### src/rtl/adc_acq_scheduler_if.sv
// adc_acq_scheduler_if
//   Handshake bundle between the acquisition scheduler, the register-word
//   source, and the ADC manager.
//   cfg_*          : register-word stream into the scheduler FIFO
//   adc_ready      : manager idle and able to accept work
//   adc_cnv_done   : manager strobe, one conversion word handed off
//   adc_trigger    : conversion trigger pulse to the manager
//   adc_cfg_*      : register-word stream from the FIFO head to the manager
//   master modport : scheduler side; slave modport : source/manager side.
interface adc_acq_scheduler_if;
  logic [31:0] cfg_tdata;
  logic        cfg_tvalid;
  logic        cfg_tready;
  logic        adc_ready;
  logic        adc_cnv_done;
  logic        adc_trigger;
  logic [31:0] adc_cfg_tdata;
  logic        adc_cfg_tvalid;
  logic        adc_cfg_tready;

  modport master (
    input  cfg_tdata, cfg_tvalid, adc_ready, adc_cnv_done, adc_cfg_tready,
    output cfg_tready, adc_trigger, adc_cfg_tdata, adc_cfg_tvalid
  );

  modport slave (
    output cfg_tdata, cfg_tvalid, adc_ready, adc_cnv_done, adc_cfg_tready,
    input  cfg_tready, adc_trigger, adc_cfg_tdata, adc_cfg_tvalid
  );
endinterface

### src/rtl/adc_acq_scheduler.sv
// adc_acq_scheduler
//   Paces ADC conversion triggers at a programmable period, counts bursts and
//   shares the single ADC SPI resource between conversions and queued
//   register-write words.
// Ports
//   spi_clk, aresetn : clock (rising edge), async active-low reset
//   start            : 1-cycle run request, honoured only in IDLE
//   abort            : stop run, back to IDLE (highest priority)
//   period           : trigger spacing in cycles (<2 behaves as 2), sampled at start
//   burst_len        : triggers per run, 0 = continuous, sampled at start
//   bus              : adc_acq_scheduler_if.master (cfg stream, ADC manager handshake)
//   busy             : state != IDLE
//   done             : 1-cycle pulse when a finite burst has fully completed
//   overrun          : sticky, a tick found adc_ready low; cleared by start
// Build option
//   ADC_SCHED_EXT_TRIG_EN : adds async input ext_trig; its synchronised rising
//   edge acts as start in IDLE and replaces the period counter as tick source.
//
// state | meaning
// IDLE  | no run; FIFO words forwarded to the manager
// CFG   | run requested; draining FIFO before first trigger
// RUN   | pacing triggers; FIFO forwarding held off
// DRAIN | all triggers issued; waiting for the matching cnv_done strobes
module adc_acq_scheduler #(
  parameter int CNT_WIDTH   = 32,
  parameter int BURST_WIDTH = 16,
  parameter int CFG_DEPTH   = 4
) (
  input  logic                   spi_clk,
  input  logic                   aresetn,
  input  logic                   start,
  input  logic                   abort,
  input  logic [CNT_WIDTH-1:0]   period,
  input  logic [BURST_WIDTH-1:0] burst_len,
`ifdef ADC_SCHED_EXT_TRIG_EN
  input  logic                   ext_trig,
`endif
  adc_acq_scheduler_if.master    bus,
  output logic                   busy,
  output logic                   done,
  output logic                   overrun
);

  localparam int AW = $clog2(CFG_DEPTH);

  typedef enum logic [1:0] {S_IDLE, S_CFG, S_RUN, S_DRAIN} state_t;

  state_t state_q, state_d;

  // register-word FIFO; pointers carry one extra wrap bit
  logic [31:0] mem_q [CFG_DEPTH];
  logic [AW:0] wr_ptr_q, rd_ptr_q;
  logic        fifo_empty, fifo_full, push, pop, fwd_en;

  logic [CNT_WIDTH-1:0]   period_eff, period_q, cnt_q;
  logic [BURST_WIDTH-1:0] burst_q, issued_q, completed_q, completed_d;
  logic                   trig_q, done_q, overrun_q;

  logic start_ev, tick_src, burst_hit;
  logic accept_start, tick_run, trig_d, done_d, drop_tick;

  assign fifo_empty = (wr_ptr_q == rd_ptr_q);
  assign fifo_full  = (wr_ptr_q[AW] != rd_ptr_q[AW]) &&
                      (wr_ptr_q[AW-1:0] == rd_ptr_q[AW-1:0]);
  assign fwd_en     = (state_q == S_IDLE) || (state_q == S_CFG);

  assign bus.cfg_tready     = !fifo_full;
  assign bus.adc_cfg_tvalid = fwd_en && !fifo_empty && bus.adc_ready;
  // memory is reset, so the head reads 0 out of reset
  assign bus.adc_cfg_tdata  = mem_q[rd_ptr_q[AW-1:0]];
  assign bus.adc_trigger    = trig_q;

  assign push = bus.cfg_tvalid && bus.cfg_tready;
  assign pop  = bus.adc_cfg_tvalid && bus.adc_cfg_tready;

  always_ff @(posedge spi_clk or negedge aresetn) begin
    if (!aresetn) begin
      wr_ptr_q <= '0;
      rd_ptr_q <= '0;
      for (int i = 0; i < CFG_DEPTH; i++) mem_q[i] <= '0;
    end else begin
      if (push) begin
        mem_q[wr_ptr_q[AW-1:0]] <= bus.cfg_tdata;
        wr_ptr_q <= wr_ptr_q + (AW+1)'(1);
      end
      if (pop) rd_ptr_q <= rd_ptr_q + (AW+1)'(1);
    end
  end

`ifdef ADC_SCHED_EXT_TRIG_EN
  // [0],[1] synchroniser, [2] previous synchronised value for edge detect
  logic [2:0] ext_sync_q;
  logic       ext_rise;

  always_ff @(posedge spi_clk or negedge aresetn) begin
    if (!aresetn) ext_sync_q <= '0;
    else          ext_sync_q <= {ext_sync_q[1:0], ext_trig};
  end

  assign ext_rise = ext_sync_q[1] && !ext_sync_q[2];
  assign start_ev = start || ext_rise;
  assign tick_src = ext_rise;
`else
  assign start_ev = start;
  assign tick_src = (cnt_q == '0);
`endif

  assign period_eff  = (period < CNT_WIDTH'(2)) ? CNT_WIDTH'(2) : period;
  assign burst_hit   = (burst_q != '0) && (issued_q == burst_q);
  assign completed_d = completed_q + BURST_WIDTH'(bus.adc_cnv_done &&
                         ((state_q == S_RUN) || (state_q == S_DRAIN)));

  always_ff @(posedge spi_clk or negedge aresetn) begin
    if (!aresetn) state_q <= S_IDLE;
    else          state_q <= state_d;
  end

  always_comb begin
    state_d      = state_q;
    accept_start = 1'b0;
    tick_run     = 1'b0;
    trig_d       = 1'b0;
    drop_tick    = 1'b0;
    done_d       = 1'b0;
    if (abort) begin
      state_d = S_IDLE;
    end else begin
      case (state_q)
        S_IDLE: begin
          if (start_ev) begin
            accept_start = 1'b1;
            state_d      = fifo_empty ? S_RUN : S_CFG;
          end
        end
        S_CFG: begin
          if (fifo_empty && bus.adc_ready) state_d = S_RUN;
        end
        S_RUN: begin
          if (burst_hit) begin
            state_d = S_DRAIN;
          end else if (tick_src) begin
            tick_run  = 1'b1;
            trig_d    = bus.adc_ready;
            drop_tick = !bus.adc_ready;
          end
        end
        S_DRAIN: begin
          // include this cycle's strobe so done follows the last cnv_done directly
          if (completed_d == issued_q) begin
            state_d = S_IDLE;
            done_d  = 1'b1;
          end
        end
        default: state_d = S_IDLE;
      endcase
    end
  end

  always_ff @(posedge spi_clk or negedge aresetn) begin
    if (!aresetn) begin
      period_q    <= '0;
      burst_q     <= '0;
      cnt_q       <= '0;
      issued_q    <= '0;
      completed_q <= '0;
      trig_q      <= 1'b0;
      done_q      <= 1'b0;
      overrun_q   <= 1'b0;
    end else begin
      trig_q <= trig_d;
      done_q <= done_d;
      if (accept_start) begin
        // counter is preloaded here and holds through CFG until RUN begins
        period_q    <= period_eff;
        burst_q     <= burst_len;
        cnt_q       <= period_eff - CNT_WIDTH'(1);
        issued_q    <= '0;
        completed_q <= '0;
        overrun_q   <= 1'b0;
      end else begin
        completed_q <= completed_d;
        if (tick_run)
          cnt_q <= period_q - CNT_WIDTH'(1);
        else if ((state_q == S_RUN) && !burst_hit && !abort)
          cnt_q <= cnt_q - CNT_WIDTH'(1);
        if (trig_d)    issued_q  <= issued_q + BURST_WIDTH'(1);
        if (drop_tick) overrun_q <= 1'b1;
      end
    end
  end

  assign busy    = (state_q != S_IDLE);
  assign done    = done_q;
  assign overrun = overrun_q;

endmodule
### src/flat_wrapper.sv
// flat-port wrapper written by rule: the top's interface ports become plain ports
module adc_acq_scheduler_flat 
#(
  parameter int CNT_WIDTH   = 32,
  parameter int BURST_WIDTH = 16,
  parameter int CFG_DEPTH   = 4
)
  (spi_clk, aresetn, start, abort, period, burst_len, busy, done, overrun, bus_cfg_tdata, bus_cfg_tvalid, bus_adc_ready, bus_adc_cnv_done, bus_adc_cfg_tready, bus_cfg_tready, bus_adc_trigger, bus_adc_cfg_tdata, bus_adc_cfg_tvalid);
  adc_acq_scheduler_if bus_i ();
  input  logic spi_clk;
  input  logic aresetn;
  input  logic start;
  input  logic abort;
  input  logic [CNT_WIDTH-1:0] period;
  input  logic [BURST_WIDTH-1:0] burst_len;
  output logic busy;
  output logic done;
  output logic overrun;
  input wire logic [$bits(bus_i.cfg_tdata)-1:0] bus_cfg_tdata;
  input wire logic [$bits(bus_i.cfg_tvalid)-1:0] bus_cfg_tvalid;
  input wire logic [$bits(bus_i.adc_ready)-1:0] bus_adc_ready;
  input wire logic [$bits(bus_i.adc_cnv_done)-1:0] bus_adc_cnv_done;
  input wire logic [$bits(bus_i.adc_cfg_tready)-1:0] bus_adc_cfg_tready;
  output wire logic [$bits(bus_i.cfg_tready)-1:0] bus_cfg_tready;
  output wire logic [$bits(bus_i.adc_trigger)-1:0] bus_adc_trigger;
  output wire logic [$bits(bus_i.adc_cfg_tdata)-1:0] bus_adc_cfg_tdata;
  output wire logic [$bits(bus_i.adc_cfg_tvalid)-1:0] bus_adc_cfg_tvalid;
  assign bus_i.cfg_tdata = bus_cfg_tdata;
  assign bus_i.cfg_tvalid = bus_cfg_tvalid;
  assign bus_i.adc_ready = bus_adc_ready;
  assign bus_i.adc_cnv_done = bus_adc_cnv_done;
  assign bus_i.adc_cfg_tready = bus_adc_cfg_tready;
  assign bus_cfg_tready = bus_i.cfg_tready;
  assign bus_adc_trigger = bus_i.adc_trigger;
  assign bus_adc_cfg_tdata = bus_i.adc_cfg_tdata;
  assign bus_adc_cfg_tvalid = bus_i.adc_cfg_tvalid;
  adc_acq_scheduler #(.CNT_WIDTH(CNT_WIDTH), .BURST_WIDTH(BURST_WIDTH), .CFG_DEPTH(CFG_DEPTH)) u_core (.spi_clk(spi_clk), .aresetn(aresetn), .start(start), .abort(abort), .period(period), .burst_len(burst_len), .bus(bus_i), .busy(busy), .done(done), .overrun(overrun));
endmodule
### config.mk
export PLATFORM = asap7
export DESIGN_NAME = adc_acq_scheduler_flat
export DESIGN_NICKNAME = d
export VERILOG_FILES = /design/src/rtl/adc_acq_scheduler_if.sv /design/src/rtl/adc_acq_scheduler.sv /design/src/flat_wrapper.sv
export SDC_FILE = /design/constraint.sdc
export NUM_CORES = 1
export LEC_CHECK = 0
export ABC_CLOCK_PERIOD_IN_PS = 780
export BUFFER_PORTS_ARGS = -buffer_cell BUFx2_ASAP7_75t_R
export CAP_MARGIN = 20
export CORE_ASPECT_RATIO = 1.75
export CORE_MARGIN = 1
export CORE_UTILIZATION = 60
export CORNER = TC
export DETAILED_ROUTE_END_ITERATION = 10
export GPL_TIMING_DRIVEN = 0
export PLACE_DENSITY_LB_ADDON = 0.25
export SYNTH_ARGS = -nofsm -noshare
export SYNTH_HDL_FRONTEND = slang
export SYNTH_SLANG_ARGS = --single-unit
### constraint.sdc
# times in ps, capacitances in fF
create_clock -name spi_clk -period 780 [get_ports spi_clk]
set_clock_uncertainty 20 [all_clocks]
set_input_delay 39 -clock spi_clk [delete_from_list [all_inputs] [get_ports spi_clk]]
set_output_delay 39 -clock spi_clk [all_outputs]
set_load 10 [all_outputs]
==> metrics list <==
* Number of nets in the layout: 2,104
- Pin count of the biggest net entering global routing: 93
- Max Fclk: 1670 MHz
- Peak fanout along the critical path: 10
* Share of the synthesized area in the top cell type: 0.476
- Placer Congestion: 0.609
* Vias: 14,900
* Top-Level Pins: 126
- Avg Cell Area, Syn: 0.148 um^2
- Worst relative slew slack: 0.345
- The layout has 1,543 filler cells.
- For this design, the CTS-stage hold fixing added 266 buffers.
* Vias per cell: 6.78
- Excluding fillers, the count of instances in the completed layout stands at 2,201.
* Number of hold violations in the final report: 0
- Count of state elements after synthesis: 251
- Across all setup checks in the final design, the least slack found is 180 ps.
- The detail route stage leaves a number of antenna-violating nets equal to 0.
- Cell chosen for the clock root: BUFx8_ASAP7_75t_R
- Part of the Yosys area used for sequential elements: 0.476
- The worst setup path is captured at a flip-flop.
- In this run, CTS created clock tree buffers numbering 14.
- The number of pins with negative max-slew slack in the final report is 0.
- Most used flip-flop cell after synthesis: DFFASRHQNx1_ASAP7_75t_R
- On the critical path the largest part of the delay comes from simple AND/OR/NAND/NOR gates.
- Setup repair after global routing missed its margin: false
- Average wire per standard cell: 2.06 um
- Post-CTS setup buffer count: 0
- Final critical-path share of the clock period: 0.769
* Sequential cell area: 95.1 um^2
* CP required: 824 ps
- Status: finished clean
* Number of antenna diodes: 0
- Accumulated negative setup slack: 0 ps
- Counting flops with an async set or reset pin after synthesis yields a share of 1.00.
- Startpoint kind of the worst setup timing path: flip-flop
- For this run, the total global-route usage over all layers was measured as 0.133.
* DP HPWL: 3.17 mm
- In this run the worst hold path is classified as input port to async pin.
* Clock tree sinks: 251
* Clock latency reported for the late side of the worst-skew pair: 85 ps
- In this run, placement finished with an instance count of 1,910.
- Of all cell types, the one taking the most synthesized area is DFFASRHQNx1_ASAP7_75t_R.
- Number of distinct standard cells referenced by the synthesized netlist: 34
- Starting density of the core: 0.605
* Syn-to-layout area delta: 25.6%
* Worst-case vdd ir drop: 3080 uV
- Counting I/O delays and the setup requirement, the final critical path takes 600 ps.
* Slew at the pin closest to its max-slew limit: 210 ps
- The die covers 413 um^2.
* Number of cells produced by synthesis: 1,355
- For this run, the slowest stage of the critical path takes 82 ps.
- The region available for standard cell placement spans 331 um^2.
- In this run the power density over the cells is 8770 mW/mm^2.
* Setup Viol. Count Final: 0
* Overall power consumption: 2.20 mW
- In this run the number of H-tree levels came out at 1.
- Prior to clock tree synthesis, the placed netlist has a worst setup slack of 189 ps.
* Buffers & Inverters on Critical Path: 2
* Worst path slowest cell: DFFASRHQNx1_ASAP7_75t_R
- Clock-pin slew was measured on the worst setup and hold paths at 20 ps.
- Count of maximum capacitance violations: 0
- During placement, the flow inserted port buffers numbering 125.
* Number of global-route vias before repair: 14,500
- The worst setup path is of the flip-flop to flip-flop kind.
- Summed over all layers, the global routing overflow is 0.
- # rows: 89
- TritonCTS built the clock tree.
- For this run, the number of Yosys warnings is 1.
* First-pass GRT wire length: 7.16 mm
* Die boundary width: 15.8 um
* Total area of multi-input combinational cells: 95.8 um^2
* Top library cells by usage in the layout, fill and taps aside: BUFx2_ASAP7_75t_R, DFFASRHQNx1_ASAP7_75t_R, TIEHIx1_ASAP7_75t_R
* Die height: 26.2 um
- The first detailed-routing pass took 4 iterations.
- Biggest area contributors in the synthesized netlist: DFFASRHQNx1_ASAP7_75t_R, AO21x1_ASAP7_75t_R, NOR2x1_ASAP7_75t_R
- Proportion of layout cells with a drive suffix above 1: 0.386
- Post-synthesis cell area: 200 um^2
- Iteration-0 DRC count of the detailed router: 238
* Most common cell after layout, fill and taps aside: BUFx2_ASAP7_75t_R
- After detailed routing, the number of remaining DRC violations is 0.
- Counting along the longest clock path gives a buffer depth of 3.
- Cell breakdown of the critical path: XOR2x2, OR4x1, OR5x1, OR4x2, NAND2x2, BUFx4f, OA211x2, AND4x2, AND4x1, BUFx3, AND5x1, XOR2x1, AO21x1
- In this run the static leakage power is 172 nW.
* CP Data Arrival Time: 644 ps
- The final layout contains routed wiring with a total length of 4.53 mm.
==> report_power, final <==
group	internal [mW]	leakage, nW	switching, mW
Sequential	0.579	41.6	0.128
Combinational	0.566	122	0.661
Clock	0.143	8.30	0.127
Total	1.29	172	0.915
==> tightest hold or removal path, cell delays in order <==
cell	delay, ps
BUFx2_ASAP7_75t_R	13
BUFx2_ASAP7_75t_R	16
BUFx2_ASAP7_75t_R	17
BUFx8_ASAP7_75t_R	21
BUFx8_ASAP7_75t_R	33
==> final timing paths <==
check / start / to / slack [ps] / cells after the start
hold / removal: aresetn / u_core.mem_q[102] / 2 / 5
hold reg to reg: u_core.period_q[11] / u_core.period_q[11] / 35 / 1
min in group spi_clk: bus_cfg_tvalid / u_core.wr_ptr_q[1] / 4 / 4
setup reg to reg: u_core.issued_q[6] / u_core.cnt_q[31] / 180 / 13
max in group asynchronous: aresetn / u_core.cnt_q[11] / 569 / 7
setup / recovery: u_core.issued_q[6] / u_core.cnt_q[31] / 180 / 13
==> registers in the layout, summed over array words and instances, names as in the netlist <==
| name | cells |
|---|---|
| u_core.completed_q | 16 |
| u_core.rd_ptr_q | 3 |
| u_core.period_q | 32 |
| u_core.wr_ptr_q | 3 |
| u_core.cnt_q | 32 |
| u_core.bus.adc_trigger | 1 |
| u_core.state_q | 2 |
| u_core.burst_q | 16 |
| u_core.issued_q | 16 |
| u_core.overrun | 1 |
| u_core.done | 1 |
| u_core.mem_q | 128 |
==> through the flow <==
| step | instance area (um^2) | hold slack [ps] | utilization |
|---|---|---|---|
| 2_1_floorplan | 211 | -2.16 | - |
| 3_3_place_gp | 225 | 35.7 | 0.681 |
| 3_5_place_dp | 226 | 31.3 | 0.684 |
| 4_1_cts | 251 | 0.161 | 0.759 |
| 5_1_grt | 251 | 1.89 | 0.760 |
| 6_report | 251 | 2.01 | 0.760 |
==> synthesized netlist by cell type, types with 2 or more instances <==
cell type                  n
DFFASRHQNx1_ASAP7_75t_R  251
AO21x1_ASAP7_75t_R       212
NOR2x1_ASAP7_75t_R       190
OR2x2_ASAP7_75t_R         82
BUFx2_ASAP7_75t_R         79
NAND2x1_ASAP7_75t_R       71
INVx1_ASAP7_75t_R         66
AND3x1_ASAP7_75t_R        63
AND2x2_ASAP7_75t_R        62
OA211x2_ASAP7_75t_R       46
XNOR2x2_ASAP7_75t_R       46
OAI21x1_ASAP7_75t_R       39
XOR2x2_ASAP7_75t_R        33
AND4x1_ASAP7_75t_R        19
AOI221x1_ASAP7_75t_R      18
OR3x1_ASAP7_75t_R         17
OR4x1_ASAP7_75t_R         15
AND5x1_ASAP7_75t_R        10
OR5x1_ASAP7_75t_R          8
AOI21x1_ASAP7_75t_R        5
OA21x2_ASAP7_75t_R         4
BUFx3_ASAP7_75t_R          3
XNOR2x1_ASAP7_75t_R        3
AO32x1_ASAP7_75t_R         2
NAND3x1_ASAP7_75t_R        2
==> layout make-up <==
| type | count | share of cell area |
|---|---|---|
| repair buffers | 395 | 0.118 |
| tie cells | 251 | 0.0437 |
| clock inverters | 1 | 0.000290 |
| clock buffers | 22 | 0.0214 |
| well taps | 178 | 0.0206 |
| flip-flops and latches | 251 | 0.378 |
| multi-input cells | 953 | 0.381 |
| plain buffers | 83 | 0.0244 |
| inverters | 67 | 0.0117 |
==> metal layers <==
| layer | global-route usage | wire length, um | up-vias |
|---|---|---|---|
| M2 | 0.260 | 1310 | 8320 |
| M3 | 0.329 | 2660 | 918 |
| M1 | - | - | 5609 |
| M5 | 0.0284 | 117 | 0 |
| M4 | 0.0211 | 440 | 81 |
| M7 | 0 | 0 | - |
| M6 | 0 | 0 | 0 |
==> logic make-up after synthesis <==
| family | share of synthesized area |
|---|---|
| other | 0.000219 |
| buffers and inverters | 0.0454 |
| flip-flops | 0.476 |
| AND/OR/NAND/NOR | 0.243 |
| AO/OA/AOI/OAI | 0.169 |
| XOR/XNOR | 0.0668 |
Note: power is estimated with default switching activity, not from simulation.
